--- config.mk ---
export PLATFORM = ihp-sg13g2
export DESIGN_NAME = noc_local_inject_arbiter
export DESIGN_NICKNAME = d
export VERILOG_FILES = /design/src/rtl/noc_local_inject_arbiter_pkg.sv /design/src/rtl/noc_local_inject_arbiter_rr_arbiter.sv /design/src/rtl/noc_local_inject_arbiter.sv
export SDC_FILE = /design/constraint.sdc
export NUM_CORES = 1
export LEC_CHECK = 0
export ABC_AREA = 1
export BUFFER_PORTS_ARGS = -buffer_cell sg13g2_buf_1
export CAP_MARGIN = 5
export CORE_UTILIZATION = 45
export DETAILED_ROUTE_END_ITERATION = 12
export PLACE_DENSITY = 0.79
export SKIP_CTS_REPAIR_TIMING = 1
export SYNTH_ARGS = -nofsm -noshare
export SYNTH_HDL_FRONTEND = slang
export SYNTH_HIERARCHICAL = 1
export SYNTH_SLANG_ARGS = --single-unit
--- constraint.sdc ---
create_clock -name noc_clk -period 1.85 [get_ports noc_clk]
set_input_delay 0.0925 -clock noc_clk [delete_from_list [all_inputs] [get_ports noc_clk]]
set_output_delay 0.0925 -clock noc_clk [all_outputs]
set_load 0.05 [all_outputs]
--- src/rtl/noc_local_inject_arbiter_pkg.sv ---
// Shared types and default widths for the local-injection arbiter.
//   NOC_DATA_W  : default flit width
//   NOC_NUM_REQ : default requester count
//   arb_state_e : packet-lock FSM states
//   flit_mark_t : header/tail markers carried alongside a flit
package noc_local_inject_arbiter_pkg;

    localparam int unsigned NOC_DATA_W  = 32;
    localparam int unsigned NOC_NUM_REQ = 4;

    typedef enum logic {
        ST_IDLE   = 1'b0,
        ST_LOCKED = 1'b1
    } arb_state_e;

    typedef struct packed {
        logic is_header;
        logic is_tail;
    } flit_mark_t;

endpackage

--- src/rtl/noc_local_inject_arbiter_rr_arbiter.sv ---
// Combinational round-robin pick: first asserted request at or after the pointer, wrapping.
//   i_req   : request vector
//   i_ptr   : highest-priority index
//   o_grant : one-hot grant
//   o_idx   : grant index
//   o_any   : at least one request present
module noc_rr_arbiter #(
    parameter  int unsigned NUM_REQ = 4,
    localparam int unsigned IDX_W   = (NUM_REQ > 1) ? $clog2(NUM_REQ) : 1
) (
    input  logic [NUM_REQ-1:0] i_req,
    input  logic [IDX_W-1:0]   i_ptr,
    output logic [NUM_REQ-1:0] o_grant,
    output logic [IDX_W-1:0]   o_idx,
    output logic               o_any
);

    // Modular add that also works for non-power-of-two NUM_REQ.
    function automatic logic [IDX_W-1:0] wrap_add(input logic [IDX_W-1:0] base,
                                                  input int unsigned       off);
        int unsigned s;
        s = 32'(base) + off;
        if (s >= NUM_REQ) s = s - NUM_REQ;
        return IDX_W'(s);
    endfunction

    always_comb begin : p_pick
        logic [IDX_W-1:0] k;
        o_grant = '0;
        o_idx   = '0;
        o_any   = 1'b0;
        k       = '0;
        for (int unsigned i = 0; i < NUM_REQ; i++) begin
            k = wrap_add(i_ptr, i);
            if (!o_any && i_req[k]) begin
                o_any      = 1'b1;
                o_idx      = k;
                o_grant[k] = 1'b1;
            end
        end
    end

endmodule

--- src/rtl/noc_local_inject_arbiter.sv ---
// Shares one router local-injection port among NUM_REQ sources, granting whole packets
// round-robin and holding the grant from header to tail. One registered output stage.
//   noc_clk/noc_rst_n            : clock, async active-low reset
//   req_valid/ready/flit/markers : per-requester flit stream
//   out_valid/ready/flit/markers : registered stream to router local port
//   grant_idx                    : current packet owner
//   locked                       : packet in progress
//   err_hdr                      : sticky, owner sent a header before its tail
module noc_local_inject_arbiter
    import noc_local_inject_arbiter_pkg::*;
#(
    parameter  int unsigned NUM_REQ = NOC_NUM_REQ,
    parameter  int unsigned DATA_W  = NOC_DATA_W,
    localparam int unsigned IDX_W   = (NUM_REQ > 1) ? $clog2(NUM_REQ) : 1
) (
    input  logic                      noc_clk,
    input  logic                      noc_rst_n,
    input  logic [NUM_REQ-1:0]        req_valid,
    output logic [NUM_REQ-1:0]        req_ready,
    input  logic [NUM_REQ*DATA_W-1:0] req_flit,
    input  logic [NUM_REQ-1:0]        req_is_header,
    input  logic [NUM_REQ-1:0]        req_is_tail,
    output logic                      out_valid,
    input  logic                      out_ready,
    output logic [DATA_W-1:0]         out_flit,
    output logic                      out_is_header,
    output logic                      out_is_tail,
    output logic [IDX_W-1:0]          grant_idx,
    output logic                      locked,
    output logic                      err_hdr
);

    arb_state_e          r_state;
    arb_state_e          w_state_nxt;
    logic [IDX_W-1:0]    r_grant_idx;
    logic [IDX_W-1:0]    r_rr_ptr;
    logic                r_err_hdr;
    logic                r_out_valid;
    logic [DATA_W-1:0]   r_out_flit;
    flit_mark_t          r_out_mark;

    logic                w_stage_free;
    logic [NUM_REQ-1:0]  w_cand;
    logic [NUM_REQ-1:0]  w_rr_grant;
    logic [IDX_W-1:0]    w_rr_idx;
    logic                w_rr_any;
    logic [NUM_REQ-1:0]  w_ready;
    logic                w_accept;
    logic [IDX_W-1:0]    w_sel;
    logic                w_err_set;
    logic [DATA_W-1:0]   w_flit_arr [NUM_REQ];

    for (genvar g = 0; g < NUM_REQ; g++) begin : g_unpack
        assign w_flit_arr[g] = req_flit[g*DATA_W +: DATA_W];
    end

    // Stage can take a flit if empty or draining this cycle.
    assign w_stage_free = !r_out_valid || out_ready;
    assign w_cand       = req_valid & req_is_header;

    noc_rr_arbiter #(
        .NUM_REQ (NUM_REQ)
    ) u_rr (
        .i_req   (w_cand),
        .i_ptr   (r_rr_ptr),
        .o_grant (w_rr_grant),
        .o_idx   (w_rr_idx),
        .o_any   (w_rr_any)
    );

    // Packet-lock FSM: next state, ready decode, accept strobe.
    always_comb begin
        w_state_nxt = r_state;
        w_ready     = '0;
        w_accept    = 1'b0;
        w_sel       = r_grant_idx;
        w_err_set   = 1'b0;
        case (r_state)
            ST_IDLE: begin
                if (w_rr_any) begin
                    w_sel    = w_rr_idx;
                    w_ready  = w_stage_free ? w_rr_grant : '0;
                    w_accept = w_stage_free;
                    if (w_accept && !req_is_tail[w_rr_idx]) w_state_nxt = ST_LOCKED;
                end
            end
            ST_LOCKED: begin
                w_ready[r_grant_idx] = w_stage_free;
                w_accept             = w_stage_free && req_valid[r_grant_idx];
                if (w_accept) begin
                    if (req_is_tail[r_grant_idx]) w_state_nxt = ST_IDLE;
                    else if (req_is_header[r_grant_idx]) w_err_set = 1'b1;
                end
            end
            default: w_state_nxt = ST_IDLE;
        endcase
    end

    always_ff @(posedge noc_clk or negedge noc_rst_n) begin
        if (!noc_rst_n) r_state <= ST_IDLE;
        else            r_state <= w_state_nxt;
    end

    // Grant owner, round-robin pointer and sticky error.
    always_ff @(posedge noc_clk or negedge noc_rst_n) begin
        if (!noc_rst_n) begin
            r_grant_idx <= '0;
            r_rr_ptr    <= '0;
            r_err_hdr   <= 1'b0;
        end else begin
            if (w_accept && (r_state == ST_IDLE)) begin
                r_grant_idx <= w_rr_idx;
                r_rr_ptr    <= (w_rr_idx == IDX_W'(NUM_REQ - 1)) ? '0 : w_rr_idx + IDX_W'(1);
            end
            if (w_err_set) r_err_hdr <= 1'b1;
        end
    end

    // Output register stage; holds while the router stalls.
    always_ff @(posedge noc_clk or negedge noc_rst_n) begin
        if (!noc_rst_n) begin
            r_out_valid <= 1'b0;
            r_out_flit  <= '0;
            r_out_mark  <= '0;
        end else if (w_accept) begin
            r_out_valid          <= 1'b1;
            r_out_flit           <= w_flit_arr[w_sel];
            r_out_mark.is_header <= req_is_header[w_sel];
            r_out_mark.is_tail   <= req_is_tail[w_sel];
        end else if (out_ready) begin
            r_out_valid <= 1'b0;
        end
    end

    assign req_ready     = w_ready;
    assign out_valid     = r_out_valid;
    assign out_flit      = r_out_flit;
    assign out_is_header = r_out_mark.is_header;
    assign out_is_tail   = r_out_mark.is_tail;
    assign grant_idx     = r_grant_idx;
    assign locked        = (r_state == ST_LOCKED);
    assign err_hdr       = r_err_hdr;

endmodule
==> results of run 1 <==
-- synth_stat cells, drive strengths merged --
master / n
a21o: 3
nand3: 187
nand2b: 71
o21ai: 9
nor3: 4
a22oi: 4
nand4: 1
nor2b: 4
buf: 51
a21oi: 6
nor2: 16
dfrbpq: 41
inv: 96
xor2: 1
nand2: 163
-- kinds of logic after synthesis --
logic type / share of synthesized area
AND/OR/NAND/NOR: 0.520
buffers and inverters: 0.179
flip-flops: 0.268
AO/OA/AOI/OAI: 0.0298
XOR/XNOR: 0.00194
-- per-layer routing --
| layer | share of wire | vias up |
|---|---|---|
| Metal1 | - | 2615 |
| Metal2 | 0.53 | 2147 |
| Metal3 | 0.43 | 142 |
| Metal4 | 0.038 | 2 |
| Metal5 | 0.00020 | - |
-- how the worst max path moves through the flow --
stage           startpoint      endpoint  slack (ps)  cells past startpoint
2_1_floorplan  r_rr_ptr[0]   out_is_tail         270                     20
3_3_place_gp   r_rr_ptr[0]  out_flit[23]          70                     18
3_5_place_dp   r_rr_ptr[0]   out_flit[6]         -30                     18
4_1_cts        r_rr_ptr[0]   out_flit[6]         -60                     18
5_1_grt        r_rr_ptr[0]  out_flit[27]         -60                     14
6_report       r_rr_ptr[0]  out_flit[27]          50                     16
-- per-stage QoR --
| step | area [sq um] | power (mW) | util | hold slack, ps | worst slack [ps] |
|---|---|---|---|---|---|
| 2_1_floorplan | 7480 | 6.33 | - | 190 | 267 |
| 3_3_place_gp | 8900 | 7.24 | 0.555 | 271 | 71.3 |
| 3_5_place_dp | 8900 | 7.32 | 0.555 | 284 | -31.3 |
| 4_1_cts | 9070 | 7.75 | 0.565 | 124 | -57.7 |
| 5_1_grt | 9470 | 9.07 | 0.590 | 110 | -59.9 |
| 6_report | 9470 | 8.39 | 0.590 | 126 | 45.6 |
-- critical path: cells and delay by family (launching register included) --
| family | cells | cell delay [ps] |
|---|---|---|
| compound gates | 1 | 160 |
| buf+inv | 4 | 410 |
| simple gates | 11 | 870 |
| flops | 1 | 240 |
-- state kept, by name, summed over array words and instances, names as in the netlist --
signal	flops
r_rr_ptr	2
out_valid	1
out_is_tail	1
out_flit	32
out_is_header	1
grant_idx	2
err_hdr	1
locked	1
-- power breakdown --
part / switching (mW) / internal, mW
logic: 3.52 / 2.43
registers: 0.170 / 1.86
clock network: 0.217 / 0.190
total: 3.91 / 4.48
-- layout make-up --
| class | instances | share of cell area |
|---|---|---|
| multi-input cells | 469 | 0.439 |
| repair buffers | 295 | 0.273 |
| flip-flops and latches | 41 | 0.212 |
| inverters | 96 | 0.0575 |
| clock buffers | 9 | 0.0138 |
| clock inverters | 7 | 0.00402 |
==> results.md, run 1 <==
* Status: finished, final reports clean
* GR Util Metal4 at 0.000510
* Pin count of the biggest net entering global routing at 9
* Share of the synthesized area in the top cell type at 0.268
* Worst hold-check path type: input port to asynchronous set/reset pin
* Crit end category: register
* Final Non-Filler Cells at 917
* DRC Markers at 0
* Clk_skew at 8.53 ps
* Worst skew pair latency at 230 ps
* CTS H-Tree Depth at 3
* Metal3 Track Usage GR at 0.158
* CP Launch Type: register
* Vias per inst at 5.35
* Most frequent cells in the layout: buf_1, nand3_1, nand2_1
* Routed Antenna Nets at 0
* Core Box Area at between 0.015 and 0.02 sq mm
* Max Cap Violations at 0
* RR Endpoint: out_flit[27]
* Worst Path Arrival at 1920 ps
* Pwr dens at 885 mW/mm^2
* Kind of critical path: register to register
* FP Rows at 33
* Netlist cell types at 26
* Filler cells at 972
* R2R depth at 16
* Layout Nets at 1055
* Worst R2R Setup Slack at around 46 ps
* Number of CTS-inserted buffers at 9
* Via Count at 4906
* Slew margin rel. at 0.900
* Cell count after synthesis at 657
* Die Height at approximately 160 um
* Initial core utilization at 0.466
* Critical path's slowest cell: dfrbpq_2
* Initial antenna violation count at 0
* Ports at 186
* Iteration-0 DRC Markers at 257
* Share of layout cells above drive strength 1 at 0.120
* Tcrit/Tclk final at 0.975
* Final setup fails at 0
* Synth Net Count at 800
* Drt first pass iters at 4
* Grt ovf at 0
* Post-synth top area cell: dfrbpq_1
* CTS root buf: buf_4
* CTS tree: built
* Seq/Total Area, Yosys at 0.268
* Slew Limit Fails at 0
* WL Metal4 at ~790 um
* Avg Inst Size Synth at 11.4 sq um
* Tot GR Track Use at 0.0982
* Tightest Pin Transition at 250 ps
* Critical Path Max Stage Delay at 240 ps
* Wl on Metal2 at 10800 um
* Drt wl/cell at 22.3 um
* Detailed placement HPWL at about 17000 um
* Crit path cell chain: buf_8 -> o21ai_1 -> nor2_1 -> nor2_2 -> nand3_1 -> nand3_1 -> nand3_1 -> buf_4 -> nand2_2 -> buf_8 -> buf_4 -> nand2b_1 -> nand3_1 -> nand2_1 -> nand2_1 -> nand2_1
* Max-fanout violation count at 0
* Port bufs at 185
* Wirelength, routed at around 20000 um
* CP Max Fanout at 7
* RR Startpoint: r_rr_ptr[0]
* Metal3 Wirelength at between 8000 and 9000 um
* Die area at 0.0269 sq mm
* Routability cong. at 0.598
* Mapped Area at 0.00748 sq mm
* Clock Pin Slew Worst Setup and Hold Paths at 50 ps
* Fin crit period at around 1800 ps
* Dpl cells at 883
* Storage element area at 0.00201 sq mm
* Setup TNS at 0 ps
* Die width at between 150 and 200 um
* Final Hold Fails at 0
* FMAX at 554 MHz
* Most used cell, CP: nand3_1
* Area of the multi-input gates at 0.00416 sq mm
* Grt Metal2 use at 0.243
* YS warnings at 4
* N_taps at 0
* RSZ-0062 raised after global routing: yes
* Clock sinks at 41
* Yosys reg bits at 41
* WP data required at approximately 2000 ps
* Maximum VDD drop at 15700 uV
* Most Crowded Layer GR: Metal2
* Top cells by area, synth: dfrbpq_1, nand3_1, nand2_1, inv_1, nand2b_1
* Static Leakage at 453 nW
* CTS Buffer Depth at 2
* Vias in the first global route at 4833
* First-pass GRT wire length at 30300 um
* Ant diodes at 0
* Area growth, synth to finish at 26.6%
* Most common cell after layout, fill and taps aside: buf_1
(Power assumes the default switching activity.)
==> run 2: changes to the inputs <==
--- a/config.mk
+++ b/config.mk
@@ -10,9 +10,9 @@
 export CAP_MARGIN = 5
 export CORE_UTILIZATION = 45
 export DETAILED_ROUTE_END_ITERATION = 12
-export PLACE_DENSITY = 0.79
+export PLACE_DENSITY = 0.8
 export SKIP_CTS_REPAIR_TIMING = 1
 export SYNTH_ARGS = -nofsm -noshare
 export SYNTH_HDL_FRONTEND = slang
-export SYNTH_HIERARCHICAL = 1
 export SYNTH_SLANG_ARGS = --single-unit
+export TNS_END_PERCENT = 30
==> run 2 against run 1 <==
- clock-buffer cell count stayed put
- hold slack gained 36 ps
- synthesized cell count down 0.76%
- register-to-register slack better by 70 ps
- setup slack better by 74 ps
- routed wire length decreased by 9.2%
- final cell count down 2.9%
- fmax grew 4.3%
- core utilization decreased by 1.7 points
- global-route usage fell by 0.22 points
- area after synthesis shrank 6.1%
- non-clock buffer count fell by 31
- critical endpoint is now out_flit[22]
==> results.md, run 2 <==
* Setup TNS at 0 ps
* CTS root buf: buf_4
* Final Hold Fails at 0
* CTS Buffer Depth at 2
* YS warnings at 1
* Kind of critical path: register to register
* Number of CTS-inserted buffers at 9
* CP Launch Type: register
* Tightest Pin Transition at between 200 and 250 ps
* Netlist cell types at 26
* Layout Nets at 1028
* DP Area at 0.00840 sq mm
* FP Rows at 32
* Initial antenna violation count at 0
* Seq/Total Area, Yosys at 0.286
* N_taps at 0
* Port bufs at 185
* Status: finished, final reports clean
* Routed Antenna Nets at 0
* Number of flip-flops in the largest register at 32
* Top-count cell post-synth: nand2_1
* Via Count at roughly 4700
* CTS tree: built
* Avg Inst Size Synth at approximately 11 sq um
* Slew Limit Fails at 0
* Top cells by area, synth: dfrbpq_1, nand2_1, nand3_1, inv_1, nand2b_1
* Area growth, synth to finish at 22.8%
* Fin crit period at 1730 ps
* WP data required at 1950 ps
* Vias in the first global route at between 4000 and 5000
* First-pass GRT wire length at 28900 um
* Ant diodes at 0
* Ports at 186
* Worst R2R Setup Slack at between 100 and 150 ps
* Cell count after synthesis at between 600 and 700
* Most common cell after layout, fill and taps aside: buf_1
* Iteration-0 DRC Markers at 236
* Fin area at 0.00863 sq mm
* Worst skew pair latency at approximately 220 ps
* Worst hold-check path type: input port to register
* Tcrit/Tclk final at 0.935
* Yosys reg bits at 41
* Die width at 160 um
* Clock Pin Slew Worst Setup and Hold Paths at 50 ps
* Drt wl/cell at 20.9 um
* Synth Flop Type: dfrbpq_1
* Grt ovf at 0
* Max Cap Violations at 0
* Post-synth top area cell: dfrbpq_1
* Most frequent cells in the layout: buf_1, nand2_1, nand3_1
* Die Height at 160 um
* FMAX at 578 MHz
* CTS H-Tree Depth at 3
* Die area at 0.0256 sq mm
* Core Box Area at 0.0150 sq mm
* Mapped Area at 0.00703 sq mm
* Final Util at 0.574
* Vias per inst at approximately 5.3
* Share of the synthesized area in the top cell type at 0.286
* Worst Path Arrival at between 1500 and 2000 ps
* Max-fanout violation count at 0
* Detailed placement HPWL at 15900 um
* Share of layout cells above drive strength 1 at 0.0584
* Clk_skew at between 6 and 7 ps
* Tot GR Track Use at 0.0960
* Routability cong. at 0.592
* Initial core utilization at 0.467
* Slew margin rel. at 0.904
* List of most frequent post-synthesis cells: nand2_1, nand3_1, inv_1, dfrbpq_1, nand2b_1
* Crit end category: register
* CP Max Fanout at 8
* Final setup fails at 0
* Drt first pass iters at 6
* Wirelength, routed at 18600 um
* Clock sinks at 41
* Synth Net Count at just under 800
* Pin count of the biggest net entering global routing at 9
* DRC Markers at 0
-- run 2: cell count changes after synthesis, moves of 3 or more --
cell      previous run  this run
buf_2               16         6
buf_16               5         1
nor2_1              13        10
buf_4                7        11
nand2b_1            53        35
nand2b_2            18         0
a21oi_1              5        10
nand3_1            187       154
nand2_1            149       206
inv_1               93       112
nand2_2             14         8
-- run 2: metal layers --
layer   GRT usage  vias up  wire [um]
Metal1          -     2519          -
Metal2      0.225     2006       9020
Metal3      0.165      151       8890
Metal4          0        4        684
Metal5          0        -          4
-- run 2: area by class of cell --
class                   instances  area (sq um)
fillers                       916          6410
multi-input cells             454          3790
repair buffers                264          2020
flip-flops and latches         41          2010
inverters                     115           639
clock buffers                   9           131
clock inverters                 7          38.1
-- run 2: final timing paths --
| check | to | startpoint | cells past startpoint |
|---|---|---|---|
| min in group asynchronous | out_flit[1] | noc_rst_n | 1 |
| min reg2reg | out_flit[15] | out_flit[15] | 2 |
| max in group asynchronous | out_is_tail | noc_rst_n | 3 |
| max | out_flit[22] | r_rr_ptr[0] | 15 |
| max reg2reg | out_flit[22] | r_rr_ptr[0] | 15 |
| min | out_flit[6] | req_flit[38] | 5 |
-- run 2: metrics by stage --
step                hold WS (ps)  instances  setup WS [ps]
floorplan                    190        652            385
global placement             280        872           94.1
detailed placement           285        872           75.1
CTS                          143        888          -24.7
global route                 158        890          -47.4
finish                       162        890            120
-- run 2: cells by family after synthesis --
family,count (synthesis),share of synthesized area
flip-flops,41,0.286
buffers and inverters,157,0.176
AND/OR/NAND/NOR,425,0.496
AO/OA/AOI/OAI,27,0.0379
XOR/XNOR,2,0.00413
-- run 2: worst max-delay path, cell delays in order (launching register included) --
cell      delay (ps)
dfrbpq_2         240
buf_4            130
xnor2_1          120
nand3_1          130
nand2_2           80
nand2_2           70
nand3_1           60
nand3_1          120
buf_1            110
buf_2            130
buf_1            130
nand3_1           70
nand3_1           80
nand2_1           40
nand2_1           50
nand2_1           40
Power of run 2 is left out: the tool's default activity adds up to more than one toggle a clock period on the data nets, which glitch-free logic cannot reach.
==> run 3: changes to the inputs <==
--- a/config.mk
+++ b/config.mk
@@ -5,9 +5,9 @@
 export SDC_FILE = /design/constraint.sdc
 export NUM_CORES = 1
 export LEC_CHECK = 0
-export ABC_AREA = 1
-export BUFFER_PORTS_ARGS = -buffer_cell sg13g2_buf_1
+export BUFFER_PORTS_ARGS = -buffer_cell sg13g2_buf_2
 export CAP_MARGIN = 5
+export CORE_ASPECT_RATIO = 2
 export CORE_UTILIZATION = 45
 export DETAILED_ROUTE_END_ITERATION = 12
 export PLACE_DENSITY = 0.8
==> run 3 against run 2 <==
- clock-buffer cell count is the same
- fmax is 1.6% higher
- hold slack worse by 22 ps
- register-to-register slack gained 30 ps
- core utilization decreased by 0.36 points
- routed wire length is 19% higher
- global-route usage up 1.9 points
- clock skew is 2.6 ps lower
==> results.md, run 3 <==
* Die area at between 0.02 and 0.03 sq mm
* Status: finished, final reports clean
* Fin crit period at about 1700 ps
* Netlist cell types at 33
* CTS H-Tree Depth at 3
* WP depth at 7
* Most common cell after layout, fill and taps aside: buf_2
* Layout Nets at roughly 830
* Vias per inst at 6.88
* Setup TNS at 0 ps
* DRC Markers at 0
* Detailed placement HPWL at around 18000 um
* Clock Pin Slew Worst Setup and Hold Paths at 30 ps
* Final setup fails at 0
* Worst skew pair latency at 180 ps
* Ant diodes at 0
* Max Cap Violations at 0
* Tot GR Track Use at 0.115
* Grt ovf at 0
* CP Capture Point: out_flit[31]
* CTS root buf: buf_8
* Avg Inst Size Synth at 15.1 sq um
* Metal3 Wirelength at roughly 8300 um
* Yosys reg bits at 41
* Die Height at between 200 and 250 um
* Drt first pass iters at 4
* FMAX at 588 MHz
* Iteration-0 DRC Markers at 359
* WL Metal4 at 2280 um
* Cell count after synthesis at 465
* Core Box Area at 0.0153 sq mm
* Via Count at 4755
* Pin count of the biggest net entering global routing at 9
* Kind of critical path: register to register
* Most frequent cells in the layout: buf_2, buf_1, a21oi_1
* R2R depth at 7
* Share of layout cells above drive strength 1 at 0.318
* Slew margin rel. at 0.861
* Clock sinks at 41
* FP Rows at 46
* Number of CTS-inserted buffers at 9
* Port bufs at roughly 190
* RR Startpoint: grant_idx[1]
* YS warnings at 1
* Mapped Area at 0.00701 sq mm
* Clk_skew at roughly 3.5 ps
* Routed Antenna Nets at 0
* Worst R2R Setup Slack at around 150 ps
* Maximum VDD drop at ~8000 uV
* WP data required at 1870 ps
* Critical Path Max Stage Delay at 300 ps
* Initial antenna violation count at 0
* CP Max Fanout at 8
* Crit end category: register
* First-pass GRT wire length at around 33000 um
* Max-fanout violation count at 0
* Critical path's slowest cell: mux4_1
* Post-synth top area cell: dfrbpq_1
* Wirelength, routed at 22100 um
* Final Non-Filler Cells at 691
* Wl on Metal2 at around 12000 um
* Initial core utilization at 0.459
* Number of flip-flops in the largest register at 32
* Synth Flop Type: dfrbpq_1
* Drt wl/cell at ~32 um
* Top-count cell post-synth: a21oi_1
* Final Hold Fails at 0
* Dpl cells at around 670
* Crit path buffers/inverters at 1
* Area growth, synth to finish at 24.3%
* RR Endpoint: out_flit[31]
* Pwr dens at between 600 and 700 mW/mm^2
* Top cells by area, synth: dfrbpq_1, mux2_1, a221oi_1, or3_1, a21oi_1
* Top Family by Delay on Critical Path: compound AO/OA/AOI/OAI gates
* List of most frequent post-synthesis cells: a21oi_1, nor2_1, dfrbpq_1, o21ai_1, and2_1
* Worst Path Arrival at 1720 ps
* Synth Net Count at 608
* Ports at 186
* Die width at 123 um
* Routability cong. at just over 0.6
* Worst hold-check path type: input port to asynchronous set/reset pin
* CTS tree: built
* CTS Buffer Depth at 2
* Critical path origin: grant_idx[1]
* Static Leakage at 465 nW
* Final Util at 0.570
* Seq/Total Area, Yosys at 0.287
* Tightest Pin Transition at 349 ps
* Crit path cell chain: mux4_1 -> nand2_1 -> a21o_1 -> or3_2 -> buf_1 -> a21oi_1 -> a221oi_1
* Slew Limit Fails at 0
* RSZ-0062 raised after global routing: no
* Vias in the first global route at about 4700
* Share of the synthesized area in the top cell type at 0.287
* Tcrit/Tclk final at 0.920
* N_taps at 0
* CP Launch Type: register
[run 3: changes by cell type after synthesis, sizes merged, moves of 37 or more]
cell    before  now
nand3      154    7
inv        115    8
and2         1   41
a221oi       1   38
a21oi       10   48
nand2      214    9
mux2         0   38
[run 3: cells by family (layout without fill, tap and decap cells)]
family / count (synthesis) / count (layout) / synth area share
muxes: 40 / 40 / 0.109
DFF: 41 / 41 / 0.287
and+or+nand+nor: 157 / 157 / 0.217
AOI/OAI and AO/OA: 170 / 170 / 0.264
buffers and inverters: 57 / 283 / 0.123
[run 3: worst min path at each step]
stage / cells past startpoint / slack, ps / startpoint / end
2_1_floorplan: 0 / 190 / noc_rst_n / err_hdr
3_3_place_gp: 1 / 270 / err_hdr / err_hdr
3_5_place_dp: 1 / 290 / err_hdr / err_hdr
4_1_cts: 3 / 120 / out_ready / out_valid
5_1_grt: 1 / 130 / noc_rst_n / out_flit[1]
6_report: 1 / 140 / noc_rst_n / out_flit[0]
[run 3: stage by stage]
| step | hold WS, ps | setup WS (ps) | area, sq um | total power [mW] |
|---|---|---|---|---|
| after floorplan | 190 | 394 | 7010 | 4.65 |
| after global placement | 273 | 120 | 8440 | 5.30 |
| after detailed placement | 287 | 72.9 | 8440 | 5.39 |
| after CTS | 125 | 73.2 | 8690 | 6.04 |
| after global routing | 128 | 69.3 | 8710 | 6.41 |
| final | 140 | 148 | 8710 | 6.06 |
[run 3: cell type report]
| type | count | area [sq um] |
|---|---|---|
| clock buffer | 9 | 212 |
| fill | 878 | 6570 |
| clock inverter | 7 | 38.1 |
| multi-input combinational | 367 | 4140 |
| inverter | 8 | 45.4 |
| timing repair buffer | 259 | 2260 |
| sequential | 41 | 2010 |
[run 3: per-layer routing]
layer | global-route usage | share of wire
Metal2 | 0.327 | 0.52
Metal4 | 0.0147 | 0.10
Metal3 | 0.144 | 0.37
Metal5 | 0 | 0
[run 3: report_power, final]
part           internal, mW  total, mW  switching [mW]
clock network         0.369      0.634           0.265
registers              1.80       1.99           0.190
logic                  1.21       3.43            2.22
total                  3.38       6.06            2.67
